$ cat src/rtl/spec_adder_vl.sv
// spec_adder_vl: variable-latency speculative adder.
// Each carry is predicted from a WINDOW-bit slice of lower operand bits; an
// exact detector compares the speculative result against a full adder. In
// exact mode (MODE=0) a misprediction costs one correction cycle; in
// approximate mode (MODE=1) the speculative sum is released with an error tag.
module spec_adder_vl #(
    parameter int WIDTH  = 16,
    parameter int WINDOW = 4,
    parameter int MODE   = 0,
    parameter int CNT_W  = 16
) (
    input  logic             clk,
    input  logic             rst,
    input  logic             in_valid,
    output logic             in_ready,
    input  logic [WIDTH-1:0] a,
    input  logic [WIDTH-1:0] b,
    input  logic             cin,
    output logic             out_valid,
    input  logic             out_ready,
    output logic [WIDTH-1:0] sum,
    output logic             cout,
    output logic             out_err,
    output logic [CNT_W-1:0] err_count
);

    localparam bit EXACT_MODE = (MODE == 0);

    typedef enum logic [0:0] {
        IDLE = 1'b0,
        CORR = 1'b1
    } state_t;

    // Group generate over bits lo..hi-1, seeded with c0 at bit lo.
    function automatic logic window_carry(
        input logic [WIDTH-1:0] gg,
        input logic [WIDTH-1:0] pp,
        input logic             c0,
        input int               lo,
        input int               hi
    );
        logic c;
        c = c0;
        for (int j = 0; j < WIDTH; j++) begin
            if (j >= lo && j < hi) begin
                c = gg[j] | (pp[j] & c);
            end
        end
        return c;
    endfunction

    // ------------------------------------------------------------------
    // Speculative datapath
    // ------------------------------------------------------------------
    logic [WIDTH-1:0] p_w;
    logic [WIDTH-1:0] g_w;
    logic [WIDTH:0]   spec_c_w;
    logic [WIDTH:0]   spec_w;
    logic [WIDTH:0]   exact_w;
    logic [WIDTH:0]   corr_w;
    logic             err_w;

    assign p_w         = a ^ b;
    assign g_w         = a & b;
    assign spec_c_w[0] = cin;

    // Carry into bit i only looks back WINDOW bits; cin is used only when the
    // window reaches bit 0, otherwise the window's incoming carry is guessed 0.
    for (genvar i = 1; i <= WIDTH; i++) begin : g_spec_carry
        localparam int LO = (i > WINDOW) ? (i - WINDOW) : 0;
        assign spec_c_w[i] = window_carry(g_w, p_w, (LO == 0) ? cin : 1'b0, LO, i);
    end

    assign spec_w  = {spec_c_w[WIDTH], p_w ^ spec_c_w[WIDTH-1:0]};
    assign exact_w = {1'b0, a} + {1'b0, b} + {{WIDTH{1'b0}}, cin};

    // Comparing against the exact sum gives no false positives or negatives.
    assign err_w = (spec_w != exact_w);

    // ------------------------------------------------------------------
    // Control and storage
    // ------------------------------------------------------------------
    state_t           state_q,     state_d;
    logic             out_valid_q, out_valid_d;
    logic [WIDTH-1:0] sum_q,       sum_d;
    logic             cout_q,      cout_d;
    logic             out_err_q,   out_err_d;
    logic [CNT_W-1:0] err_count_q, err_count_d;
    logic [WIDTH-1:0] op_a_q,      op_a_d;
    logic [WIDTH-1:0] op_b_q,      op_b_d;
    logic             op_cin_q,    op_cin_d;
    logic             accept_w;

    assign in_ready = (state_q == IDLE) && (!out_valid_q || out_ready);
    assign accept_w = in_valid && in_ready;

    // Full-width carry resolution on the operands captured for correction.
    assign corr_w = {1'b0, op_a_q} + {1'b0, op_b_q} + {{WIDTH{1'b0}}, op_cin_q};

    // Next-state, output-buffer and counter logic.
    always_comb begin
        // NOTE: every target gets a default first so no path leaves it unassigned (no latch).
        state_d     = state_q;
        out_valid_d = out_valid_q;
        sum_d       = sum_q;
        cout_d      = cout_q;
        out_err_d   = out_err_q;
        err_count_d = err_count_q;
        op_a_d      = op_a_q;
        op_b_d      = op_b_q;
        op_cin_d    = op_cin_q;

        // Consumer drains the single-entry buffer; a load below overrides this.
        if (out_valid_q && out_ready) begin
            out_valid_d = 1'b0;
        end

        unique case (state_q)
            IDLE: begin
                if (accept_w) begin
                    if (!err_w || !EXACT_MODE) begin
                        sum_d       = spec_w[WIDTH-1:0];
                        cout_d      = spec_w[WIDTH];
                        out_err_d   = err_w;
                        out_valid_d = 1'b1;
                    end else begin
                        op_a_d   = a;
                        op_b_d   = b;
                        op_cin_d = cin;
                        state_d  = CORR;
                    end
                end
            end
            CORR: begin
                // Entry required an empty or draining buffer, so it is free now.
                sum_d       = corr_w[WIDTH-1:0];
                cout_d      = corr_w[WIDTH];
                out_err_d   = 1'b1;
                out_valid_d = 1'b1;
                state_d     = IDLE;
            end
            default: begin
                state_d = IDLE;
            end
        endcase

        if (accept_w && err_w && (err_count_q != {CNT_W{1'b1}})) begin
            err_count_d = err_count_q + CNT_W'(1);
        end
    end

    // Control and output registers with synchronous reset.
    always_ff @(posedge clk) begin
        // NOTE: non-blocking assignments so every flop samples pre-edge values.
        if (rst) begin
            state_q     <= IDLE;
            out_valid_q <= 1'b0;
            sum_q       <= '0;
            cout_q      <= 1'b0;
            out_err_q   <= 1'b0;
            err_count_q <= '0;
        end else begin
            state_q     <= state_d;
            out_valid_q <= out_valid_d;
            sum_q       <= sum_d;
            cout_q      <= cout_d;
            out_err_q   <= out_err_d;
            err_count_q <= err_count_d;
        end
    end

    // Captured operands for the correction cycle.
    always_ff @(posedge clk) begin
        // NOTE: no reset here; these are only read in CORR, which always follows a load.
        op_a_q   <= op_a_d;
        op_b_q   <= op_b_d;
        op_cin_q <= op_cin_d;
    end

    assign out_valid = out_valid_q;
    assign sum       = sum_q;
    assign cout      = cout_q;
    assign out_err   = out_err_q;
    assign err_count = err_count_q;

endmodule

$ cat config.mk
export PLATFORM = asap7
export DESIGN_NAME = spec_adder_vl
export DESIGN_NICKNAME = d
export VERILOG_FILES = /design/src/rtl/spec_adder_vl.sv
export SDC_FILE = /design/constraint.sdc
export NUM_CORES = 1
export LEC_CHECK = 0
export BUFFER_PORTS_ARGS = -buffer_cell BUFx2_ASAP7_75t_R
export CAP_MARGIN = 20
export CORE_ASPECT_RATIO = 0.6
export CORE_UTILIZATION = 55
export CORNER = TC
export CTS_CLUSTER_DIAMETER = 20
export DETAILED_ROUTE_END_ITERATION = 10
export PLACE_DENSITY_LB_ADDON = 0.05
export SLEW_MARGIN = 15
export SYNTH_ARGS = -nofsm -noshare
export SYNTH_HDL_FRONTEND = slang
export SYNTH_SLANG_ARGS = --single-unit
$ cat constraint.sdc
# times in ps, capacitances in fF
create_clock -name clk -period 490 [get_ports clk]
set_input_delay 0 -clock clk [delete_from_list [all_inputs] [get_ports clk]]
set_output_delay 0 -clock clk [all_outputs]
set_load 0.5 [all_outputs]
==> impl_metrics.sql, run 1 <==
INSERT INTO impl_metrics (metric_group, metric, value, unit) VALUES
('timing', 'setup_repair_after_global_routing_missed_its_margin', 'no', ''),
('final_layout', 'nNetsFinal', '782', ''),
('critical_path', 'required', '541', 'ps'),
('critical_path', 'worst_ep_arrival_time', '459', 'ps'),
('routing', 'routedWlPerCell', '2.195', 'um'),
('floorplan', 'fp.dieArea', '189.2', 'um^2'),
('timing', 'finalClockSkew', '4.638', 'ps'),
('logic_synthesis', 'post_synthesis_async_set_or_reset_flop_share', '0', ''),
('timing', 'timing.final.hold_violations', '0', ''),
('timing', 'timing_max_transition_violations_final', '0', ''),
('run_status', 'status', 'completed', ''),
('hold_path', 'worst_hold_path_type', 'input pin to flip-flop', ''),
('pwr', 'sw_frac_of_total', '0.3841', ''),
('placed_design', 'detailed_place.area', '80.77', 'um^2'),
('final_layout', 'num_antenna_cells', '0', ''),
('pwr', 'vdd_drop_max', '3.817', 'mV'),
('timing', 'final_period_minus_worst_setup_slack', '407.8', 'ps'),
('critical_path', 'setup.worst_path.class', 'flip-flop to flip-flop', ''),
('final_layout', 'drive_above_1_share', '0.4483', ''),
('logic_synthesis', 'synth_fp_nets', '653', ''),
('floorplan', 'boundaryPins', '73', ''),
('floorplan', 'core_area', '134.2', 'um^2'),
('logic_synthesis', 'mappedNetlistArea', '75.29', 'um^2'),
('global_route', 'groute.usage.overall', '0.1123', ''),
('pwr', 'power.static_leakage', '0.07191', 'uW'),
('routing', 'dr_total_vias', '6253', ''),
('critical_path', 'endpoint_kind', 'flip-flop', ''),
('logic_synthesis', 'synth-warning-count', '1', ''),
('global_route', 'via_count_of_the_first_global_routing_pass', '5592', ''),
('clock_network', 'cts.root.buffer_cell', 'BUFx4', ''),
('routing', 'dr_wl_m3', '722', 'um'),
('pwr', 'total_power', '970.2', 'uW'),
('timing', 'fmax', '2452', 'MHz'),
('routing', 'route.final.wire_length', '1780', 'um'),
('placed_design', 'place_hpwl', '1322', 'um'),
('timing', 'worst_slew_pin_slew', '212.8', 'ps'),
('critical_path', 'top_fanout_value_on_the_critical_path', '10', ''),
('routing', 'wl_m2', '808', 'um'),
('floorplan', 'chipHeight', '11.06', 'um'),
('logic_synthesis', 'synthFlopType', 'DFFHQNx1', ''),
('final_layout', 'synthToLayoutAreaGrowth', '16.19', '%'),
('clock_network', 'clock_sink_count', '69', ''),
('run', 'max_cap_violations', '0', ''),
('final_layout', 'layout.core_utilization', '0.6517', ''),
('global_route', 'grt_pass1_wl', '2762', 'um'),
('clock_network', 'clk_transition_reported_paths', '26', 'ps'),
('logic_synthesis', 'ys_seq_elements', '69', ''),
('pwr', 'share_comb_of_total_power', '0.557', ''),
('pwr', 'intPower', '597.4', 'uW'),
('routing', 'vias_per_cell', '7.710', ''),
('pwr', 'clock_power_share', '0.121', ''),
('clock_network', 'htree_num_levels', '3', ''),
('clock_network', 'tritoncts.num_buffers', '9', ''),
('placed_design', 'finalWeightedCongestion', '0.5553', ''),
('logic_synthesis', 'synth_cell_types', '38', ''),
('global_route', 'gr-total-overflow', '0', ''),
('final_layout', 'most-common-layout-cells', 'BUFx2 (142), INVx1 (81), AO21x1 (73), DFFHQNx1 (69), AND3x1 (52)', ''),
('logic_synthesis', 'postSynthCellCount', '611', ''),
('placed_design', 'port_buffers', '72', ''),
('routing', 'drt-pass1-iter-count', '2', ''),
('clock_network', 'cts_tree', 'built', ''),
('timing', 'slew_headroom', '0.3350', ''),
('routing', 'route.antenna.remaining_nets', '0', ''),
('floorplan', 'die_x', '17.10', 'um'),
('clock_network', 'clockBufferDepth', '2', ''),
('timing', 'finalSetupViolCount', '0', ''),
('timing', 'fin_crit_sh', '0.8322', ''),
('pwr', 'pwr_density_cell', '11090', 'nW/um^2'),
('timing', 'hold-worst-slack', '2.808', 'ps'),
('timing', 'timing.setup.tns', '0', 'ps'),
('routing', 'drt_first_iter_violations', '156', ''),
('clock_network', 'post_cts.resized_instances', '0', ''),
('logic_synthesis', 'postSynthAreaPerCell', '0.1232', 'um^2'),
('floorplan', 'initial_core_util', '0.5609', ''),
('routing', 'post-route-drc-count', '0', ''),
('global_route', 'pin_count_of_the_biggest_net_entering_global_routing', '31', ''),
('final_layout', 'stdcell_area', '87.48', 'um^2'),
('critical_path', 'critical_path.startpoint_type', 'flip-flop', ''),
('final_layout', 'final_common_cell', 'BUFx2', ''),
('routing', 'm4_length', '206', 'um'),
('pwr', 'netSwitchingPower', '372.7', 'uW'),
('logic_synthesis', 'synth_sequential_area_ratio', '0.2672', ''),
('floorplan', 'num_rows', '33', ''),
('pwr', 'seq_power_share', '0.322', ''),
('clock_network', 'clock_latency_of_the_later_clocked_register_in_the_worst_skew_pair', '64', 'ps');
[layer usage]
layer / share of wire / vias up / track usage
M7: 0 / - / 0
M6: 0 / 0 / 0
M5: 0.024 / 0 / 0.02019
M4: 0.12 / 51 / 0.02786
M3: 0.41 / 432 / 0.1873
M2: 0.45 / 3378 / 0.3138
M1: - / 2392 / -
[Yosys cell counts, types with 8 or more instances]
| cell type | n | area, um^2 |
|---|---|---|
| AND2x2 | 24 | 2.100 |
| AND3x1 | 52 | 4.549 |
| AND4x1 | 18 | 1.837 |
| AO21x1 | 73 | 6.386 |
| AO31x2 | 8 | 1.866 |
| AOI21x1 | 9 | 1.050 |
| BUFx2 | 22 | 1.604 |
| DFFHQNx1 | 69 | 20.12 |
| INVx1 | 81 | 3.543 |
| MAJx2 | 21 | 2.756 |
| NAND2x1 | 26 | 2.274 |
| NOR2x1 | 10 | 0.8748 |
| OA211x2 | 19 | 2.216 |
| OA21x2 | 20 | 2.041 |
| OR2x2 | 16 | 1.400 |
| OR3x1 | 15 | 1.312 |
| XNOR2x2 | 25 | 4.010 |
| XOR2x2 | 29 | 4.651 |
[per-stage QoR]
step                      setup WS (ps)  instances
final                             82.20        811
after CTS                         90.58        811
after global routing              76.45        811
after floorplan                   126.9        611
after detailed placement          67.76        726
after global placement            74.63        726
[cells by family (layout without fill, tap and decap cells)]
family                   count (synthesis)  in the layout  synth area share
buffers and inverters                  110            244           0.07649
AND/OR/NAND/NOR                        180            180            0.2217
XOR/XNOR                                54             54            0.1150
adder cells (fa/ha/maj)                 26             26           0.05015
flip-flops                              69             69            0.2672
AO/OA/AOI/OAI                          172            172            0.2694
[power groups by stage]
stage	clock, uW	combinational (uW)	sequential (uW)
finish	118	540	312
global route	124	562	318
CTS	118	537	313
detailed placement	0	525	320
global placement	0	521	319
floorplan	0	457	313
[critical path, cell delays in order, from the launching register on]
cell and delay (ps):
DFFHQNx1 70, OR5x1 52, OR5x1 62, OR3x1 44, OR4x1 68, AND3x1 39, NAND3x1 26, AND3x1 29
[final timing paths]
path,startpoint,to,slack (ps),cells after the start
worst max-delay path,err_count[6],err_count[2],82,7
worst min-delay path,b[2],op_b_q[2],3,4
worst max register to register,err_count[6],err_count[2],82,7
worst min register to register,err_count[9],err_count[9],57,1
[cell type report]
class,instances,area (um^2)
Timing Repair Buffer,147,10.80
Fill cell,800,46.76
Multi-Input combinational cell,432,49.41
Tap cell,66,1.925
Sequential cell,69,20.12
Clock inverter,4,0.3645
Inverter,81,3.543
Clock buffer,12,1.312
[registers in the layout, summed over array words and instances, names as in the netlist]
name	cells
op_a_q	16
op_cin_q	1
cout	1
sum	16
out_err	1
err_count	16
state_q	1
op_b_q	16
out_valid	1
[timing repair]
item	4_1_cts	5_1_grt
endpoints found under the hold margin	44	0
setup buffers	0	0
hold buffers	69	0
Note: power is estimated with default switching activity, not from simulation.
==> run 2, diff against run 1 <==
--- a/config.mk
+++ b/config.mk
@@ -8,7 +8,7 @@
 export BUFFER_PORTS_ARGS = -buffer_cell BUFx2_ASAP7_75t_R
 export CAP_MARGIN = 20
 export CORE_ASPECT_RATIO = 0.6
-export CORE_UTILIZATION = 55
+export CORE_UTILIZATION = 54
 export CORNER = TC
 export CTS_CLUSTER_DIAMETER = 20
 export DETAILED_ROUTE_END_ITERATION = 10
==> constraint.sdc (replaced) <==
# times in ps, capacitances in fF
create_clock -name clk -period 374 [get_ports clk]
set_input_delay 0 -clock clk [delete_from_list [all_inputs] [get_ports clk]]
set_output_delay 0 -clock clk [all_outputs]
set_load 0.5 [all_outputs]
==> run 2 against run 1 <==
Compared with the run above: sequential power grew 32%; maximum frequency is 9.2% higher; global-route usage is essentially flat; non-clock buffer count increased by 27.
==> impl_metrics.sql, run 2 (synthesis results as in run 1) <==
INSERT INTO impl_metrics (metric_group, metric, value, unit) VALUES
('critical_path', 'r2r.worst_path.cells', '11', ''),
('clock_network', 'tritoncts.num_buffers', '9', ''),
('critical_path', 'worst_path_most_repeated_cell', 'FAx1', ''),
('run', 'max_cap_violations', '0', ''),
('clock_network', 'clock_latency_of_the_later_clocked_register_in_the_worst_skew_pair', '65', 'ps'),
('critical_path', 'cell_with_the_largest_stage_delay_on_the_worst_path', 'DFFHQNx1', ''),
('clock_network', 'cts_tree', 'built', ''),
('run_status', 'status', 'completed', ''),
('final_layout', 'final_cell_count_no_fill', '838', ''),
('routing', 'drt_first_iter_violations', '166', ''),
('placed_design', 'place_inst', '750', ''),
('floorplan', 'chipHeight', '11.15', 'um'),
('critical_path', 'required', '426', 'ps'),
('timing', 'finalSetupViolCount', '0', ''),
('timing', 'fmax', '2679', 'MHz'),
('placed_design', 'detailed_place.area', '83.16', 'um^2'),
('routing', 'vias_per_cell', '7.411', ''),
('global_route', 'pin_count_of_the_biggest_net_entering_global_routing', '31', ''),
('placed_design', 'pre_cts_ws', '-6.312', 'ps'),
('critical_path', 'critical_path.max_stage_delay', '56', 'ps'),
('pwr', 'total_power', '1339', 'uW'),
('final_layout', 'most-common-layout-cells', 'BUFx2 (143), INVx1 (79), AO21x1 (73), DFFHQNx1 (69), AND3x1 (51)', ''),
('final_layout', 'layout.core_utilization', '0.6754', ''),
('timing', 'final_period_minus_worst_setup_slack', '373.3', 'ps'),
('timing', 'timing.final.hold_violations', '0', ''),
('final_layout', 'nNetsFinal', '809', ''),
('clock_network', 'clock_sink_count', '69', ''),
('hold_path', 'worst_hold_path_type', 'input pin to flip-flop', ''),
('critical_path', 'critical_path.startpoint_type', 'flip-flop', ''),
('final_layout', 'final_common_cell', 'BUFx2', ''),
('critical_path', 'r2r_setup_slack', '0.7', 'ps'),
('global_route', 'via_count_of_the_first_global_routing_pass', '5715', ''),
('timing', 'timing_max_transition_violations_final', '0', ''),
('floorplan', 'initial_core_util', '0.5569', ''),
('pwr', 'power.static_leakage', '0.07810', 'uW'),
('floorplan', 'die_x', '17.24', 'um'),
('critical_path', 'endpoint_kind', 'flip-flop', ''),
('final_layout', 'stdcell_area', '91.31', 'um^2'),
('critical_path', 'regToRegEndpoint', 'sum[14]', ''),
('routing', 'routedWlPerCell', '2.093', 'um'),
('routing', 'post-route-drc-count', '0', ''),
('routing', 'dr_total_vias', '6210', ''),
('critical_path', 'top_fanout_value_on_the_critical_path', '3', ''),
('routing', 'route.final.wire_length', '1754', 'um'),
('floorplan', 'num_rows', '33', ''),
('routing', 'route.antenna.remaining_nets', '0', ''),
('critical_path', 'timing.critical_path.cells', 'INVx2 > FAx1 > INVx1 > FAx1 > MAJx2 > OA21x2 > OA211x2 > OR5x1 > NAND2x1 > XNOR2x2 > AOI211x1', ''),
('timing', 'setup_repair_after_global_routing_missed_its_margin', 'yes', ''),
('final_layout', 'drive_above_1_share', '0.4728', ''),
('pwr', 'vdd_drop_max', '4.461', 'mV'),
('final_layout', 'synthToLayoutAreaGrowth', '21.28', '%'),
('clock_network', 'clockBufferDepth', '2', ''),
('clock_network', 'clk_transition_reported_paths', '25', 'ps'),
('placed_design', 'port_buffers', '72', ''),
('routing', 'drt-pass1-iter-count', '4', ''),
('floorplan', 'core_area', '135.2', 'um^2'),
('timing', 'fin_crit_sh', '0.9981', ''),
('final_layout', 'num_antenna_cells', '0', ''),
('global_route', 'grt_pass1_wl', '2785', 'um'),
('global_route', 'groute.usage.overall', '0.1121', ''),
('critical_path', 'setup.worst_path.class', 'flip-flop to flip-flop', ''),
('timing', 'slew_headroom', '0.7045', ''),
('final_layout', 'fillCellCount', '719', ''),
('clock_network', 'cts.root.buffer_cell', 'BUFx4', ''),
('floorplan', 'fp.dieArea', '192.2', 'um^2'),
('pwr', 'pwr_density_cell', '14660', 'nW/um^2'),
('critical_path', 'worst_ep_arrival_time', '425', 'ps'),
('timing', 'postLayoutSetupSlackWorst', '0.7167', 'ps'),
('critical_path', 'worst_setup_path_endpoint', 'sum[14]', ''),
('critical_path', 'critical_path.startpoint', 'op_a_q[0]', ''),
('placed_design', 'place_hpwl', '1350', 'um'),
('critical_path', 'regToRegStartpoint', 'op_a_q[0]', ''),
('clock_network', 'htree_num_levels', '3', ''),
('placed_design', 'finalWeightedCongestion', '0.5844', ''),
('global_route', 'gr-total-overflow', '0', ''),
('floorplan', 'boundaryPins', '73', ''),
('timing', 'finalClockSkew', '4.362', 'ps'),
('timing', 'worst_slew_pin_slew', '94.55', 'ps');
## run 2: changes by cell type in the layout (fill, tap and decap cells not counted), moves of 2 or more
| cell | previous run | this run |
|---|---|---|
| BUFx6f | 0 | 5 |
| BUFx3 | 6 | 26 |
| BUFx24 | 0 | 2 |
| CKINVDCx5p33 | 0 | 2 |
| INVx2 | 0 | 2 |
| INVx1 | 81 | 79 |
## run 2: per-layer routing
| metal | wire length, um | GRT usage |
|---|---|---|
| M2 | 755 | 0.2969 |
| M3 | 720 | 0.1937 |
| M4 | 227 | 0.02952 |
| M5 | 50 | 0.02591 |
| M6 | 0 | 0 |
| M7 | 0 | 0 |
## run 2: area by class of cell
| cell class | instances | area, um^2 | area share |
|---|---|---|---|
| multi-input cells | 432 | 49.44 | 0.5414 |
| repair buffers | 174 | 13.43 | 0.1471 |
| well taps | 66 | 1.925 | 0.02108 |
| clock inverters | 3 | 0.7144 | 0.007824 |
| inverters | 81 | 3.572 | 0.03912 |
| flip-flops and latches | 69 | 20.12 | 0.2203 |
| clock buffers | 13 | 2.114 | 0.02315 |
## run 2: timing repair
item                                    in CTS  in global routing
hold endpoints to repair                    44                  0
resized for setup                            1                  3
hold buffers                                71                  0
pin swaps                                    1                  9
endpoints found under the setup margin       1                  8
setup buffers                                0                  1
## run 2: per-stage QoR
stage                     setup TNS (ps)  hold slack [ps]
final                                  0            1.844
after global routing              -25.14            2.779
after CTS                              0            2.194
after detailed placement          -18.58            41.77
after global placement                 0            41.16
after floorplan                        0            13.21
## run 2: worst min path at each step
stage | from | to | slack [ps] | cells past startpoint
finish | in_valid | err_count[14] | 2 | 4
global route | out_ready | out_valid | 3 | 5
CTS | a[15] | op_a_q[15] | 2 | 5
detailed placement | a[13] | op_a_q[13] | 42 | 3
global placement | a[13] | op_a_q[13] | 41 | 3
floorplan | a[3] | op_a_q[3] | 13 | 2
## run 2: report_power, final
group	internal [uW]	leakage, uW	switching (uW)
clock	117	0.00331	90.3
combinational	397	0.0592	323
sequential	332	0.0156	78.6
## run 2: critical path: cells and delay by family, from the launching register on
kind | cells | cell delay (ps)
flops | 1 | 56
compound gates | 3 | 78
xor+xnor | 1 | 38
buf+inv | 2 | 34
simple gates | 2 | 62
fa+ha+maj | 3 | 90
==> run 3, diff against run 2 <==
--- a/config.mk
+++ b/config.mk
@@ -8,8 +8,9 @@
 export BUFFER_PORTS_ARGS = -buffer_cell BUFx2_ASAP7_75t_R
 export CAP_MARGIN = 20
 export CORE_ASPECT_RATIO = 0.6
-export CORE_UTILIZATION = 54
+export CORE_UTILIZATION = 55
 export CORNER = TC
+export CTS_BUF_LIST = BUFx4_ASAP7_75t_R BUFx8_ASAP7_75t_R
 export CTS_CLUSTER_DIAMETER = 20
 export DETAILED_ROUTE_END_ITERATION = 10
 export PLACE_DENSITY_LB_ADDON = 0.05
==> run 3 against run 2 <==
Compared with the run above: sequential share of layout area is 0.18 points higher; largest power group unchanged; critical endpoint unchanged; core utilization is 0.070 points lower; clock skew is 0.27 ps lower; largest cell class unchanged; the run now ends with negative setup slack unresolved; hold slack better by 1.4 ps; first-iteration DRC count is 23% lower.
==> impl_metrics.sql, run 3 (synthesis results as in run 1) <==
INSERT INTO impl_metrics (metric_group, metric, value, unit) VALUES
('run_status', 'status', 'finished, violations left', ''),
('run_status', 'failing_checks', 'negative setup slack', ''),
('timing', 'worst_slew_pin_slew', '117.2', 'ps'),
('final_layout', 'most-common-layout-cells', 'BUFx2 (142), INVx1 (79), AO21x1 (73), DFFHQNx1 (69), AND3x1 (51)', ''),
('critical_path', 'r2r_setup_slack', '-1', 'ps'),
('final_layout', 'final_common_cell', 'BUFx2', ''),
('clock_network', 'tritoncts.num_buffers', '9', ''),
('clock_network', 'clockBufferDepth', '2', ''),
('critical_path', 'required', '426', 'ps'),
('global_route', 'via_count_of_the_first_global_routing_pass', '5577', ''),
('placed_design', 'pre_cts_ws', '-20.20', 'ps'),
('run', 'max_cap_violations', '0', ''),
('critical_path', 'cell_with_the_largest_stage_delay_on_the_worst_path', 'DFFHQNx1', ''),
('global_route', 'pin_count_of_the_biggest_net_entering_global_routing', '31', ''),
('final_layout', 'nNetsFinal', '812', ''),
('global_route', 'gr-total-overflow', '0', ''),
('clock_network', 'cts.root.buffer_cell', 'BUFx4', ''),
('critical_path', 'critical_path.startpoint_type', 'flip-flop', ''),
('floorplan', 'chipHeight', '11.06', 'um'),
('clock_network', 'clock_latency_of_the_later_clocked_register_in_the_worst_skew_pair', '64', 'ps'),
('final_layout', 'stdcell_area', '90.57', 'um^2'),
('routing', 'dr_total_vias', '6488', ''),
('routing', 'route.final.wire_length', '1822', 'um'),
('global_route', 'grt_pass1_wl', '2782', 'um'),
('floorplan', 'core_area', '134.2', 'um^2'),
('placed_design', 'place_inst', '751', ''),
('pwr', 'netSwitchingPower', '492.9', 'uW'),
('floorplan', 'initial_core_util', '0.5609', ''),
('critical_path', 'worst_path_most_repeated_cell', 'FAx1', ''),
('final_layout', 'num_antenna_cells', '0', ''),
('clock_network', 'clk_transition_reported_paths', '25', 'ps'),
('pwr', 'vdd_drop_max', '4.018', 'mV'),
('pwr', 'power.static_leakage', '0.07742', 'uW'),
('timing', 'final_period_minus_worst_setup_slack', '375.4', 'ps'),
('critical_path', 'worst_ep_arrival_time', '427', 'ps'),
('timing', 'slew_headroom', '0.6338', ''),
('placed_design', 'finalWeightedCongestion', '0.6052', ''),
('placed_design', 'detailed_place.area', '83.37', 'um^2'),
('routing', 'route.antenna.remaining_nets', '0', ''),
('timing', 'timing_max_transition_violations_final', '0', ''),
('timing', 'finalClockSkew', '4.090', 'ps'),
('routing', 'drt-pass1-iter-count', '4', ''),
('timing', 'fmax', '2664', 'MHz'),
('clock_network', 'clock_sink_count', '69', ''),
('placed_design', 'place_hpwl', '1366', 'um'),
('floorplan', 'die_x', '17.10', 'um'),
('pwr', 'share_comb_of_total_power', '0.565', ''),
('critical_path', 'timing.critical_path.cells', 'INVx2 > FAx1 > INVx1 > FAx1 > MAJx2 > OA21x2 > OA211x2 > OR5x1 > NAND2x1 > XNOR2x2 > AOI211x1', ''),
('routing', 'routedWlPerCell', '2.166', 'um'),
('pwr', 'clock_power_share', '0.118', ''),
('pwr', 'intPower', '803.8', 'uW'),
('floorplan', 'num_rows', '33', ''),
('hold_path', 'worst_hold_path_type', 'input pin to flip-flop', ''),
('timing', 'finalSetupViolCount', '3', ''),
('pwr', 'seq_power_share', '0.317', ''),
('pwr', 'sw_frac_of_total', '0.3801', ''),
('final_layout', 'synthToLayoutAreaGrowth', '20.29', '%'),
('routing', 'drt_first_iter_violations', '128', ''),
('critical_path', 'endpoint_kind', 'flip-flop', ''),
('critical_path', 'setup.worst_path.class', 'flip-flop to flip-flop', ''),
('clock_network', 'htree_num_levels', '3', ''),
('routing', 'vias_per_cell', '7.715', ''),
('timing', 'timing.final.hold_violations', '0', ''),
('placed_design', 'port_buffers', '72', ''),
('timing', 'fin_crit_sh', '1.004', ''),
('pwr', 'total_power', '1297', 'uW'),
('final_layout', 'final_cell_count_no_fill', '841', ''),
('floorplan', 'fp.dieArea', '189.2', 'um^2'),
('critical_path', 'top_fanout_value_on_the_critical_path', '3', ''),
('timing', 'setup_repair_after_global_routing_missed_its_margin', 'yes', ''),
('floorplan', 'boundaryPins', '73', ''),
('final_layout', 'drive_above_1_share', '0.4735', ''),
('clock_network', 'cts_tree', 'built', ''),
('timing', 'postLayoutSetupSlackWorst', '-1.439', 'ps'),
('routing', 'post-route-drc-count', '0', ''),
('global_route', 'groute.usage.overall', '0.1134', ''),
('critical_path', 'critical_path.max_stage_delay', '57', 'ps'),
('pwr', 'pwr_density_cell', '14320', 'nW/um^2');
[run 3: cell types whose count changed in the layout (fill, tap and decap cells not counted), sizes merged]
cell / before / now
INV: 82 / 86
CKINVDC: 2 / 0
OR4: 6 / 7
[run 3: per-layer routing]
layer	up-vias	routed length, um	global-route usage	share of wire
M7	-	0	0	0
M6	0	1	0	0.00055
M5	4	40	0.02239	0.022
M4	58	209	0.03213	0.11
M3	499	727	0.1848	0.40
M2	3473	844	0.3157	0.46
M1	2454	-	-	-
[run 3: through the flow]
stage / util / hold slack [ps] / setup TNS, ps
after CTS: 0.6732 / 2.055 / -12.42
final: 0.6747 / 3.260 / -1.779
after global routing: 0.6747 / 2.758 / -35.67
after floorplan: - / 13.21 / 0
after global placement: 0.6210 / 40.04 / -482.9
after detailed placement: 0.6210 / 40.29 / -650.7
[run 3: path summary, 6_finish.rpt]
| kind | depth (start not counted) | start | end |
|---|---|---|---|
| worst max-delay path | 11 | op_a_q[0] | sum[14] |
| worst min-delay path | 5 | a[15] | op_a_q[15] |
| worst max register to register | 11 | op_a_q[0] | sum[14] |
| worst min register to register | 1 | err_count[9] | err_count[9] |
[run 3: layout make-up]
type	instances	area, um^2
Sequential cell	69	20.12
Clock buffer	11	1.268
Clock inverter	5	0.4082
Inverter	81	3.572
Fill cell	750	43.67
Tap cell	66	1.925
Multi-Input combinational cell	433	49.54
Timing Repair Buffer	176	13.73
[run 3: power groups by stage]
stage | Clock [uW] | Sequential (uW) | Combinational, uW
2_1_floorplan | 0 | 410 | 599
3_3_place_gp | 0 | 419 | 697
3_5_place_dp | 0 | 420 | 703
4_1_cts | 153 | 410 | 726
5_1_grt | 160 | 417 | 761
6_report | 153 | 411 | 733
[run 3: timing repair]
| action | in CTS | in global routing |
|---|---|---|
| endpoints found under the hold margin | 44 | 0 |
| setup buffers | 2 | 1 |
| gates resized for setup | 3 | 1 |
| endpoints found under the setup margin | 6 | 9 |
| gates cloned | 0 | 1 |
| hold buffers | 70 | 0 |
| pin swaps | 7 | 3 |
[run 3: critical path: cells and delay by family (launching register included)]
| kind | cells | cell delay [ps] |
|---|---|---|
| buffers and inverters | 2 | 36 |
| AND/OR/NAND/NOR | 2 | 62 |
| XOR/XNOR | 1 | 39 |
| AO/OA/AOI/OAI | 3 | 78 |
| adder cells (fa/ha/maj) | 3 | 90 |
| flip-flops | 1 | 57 |
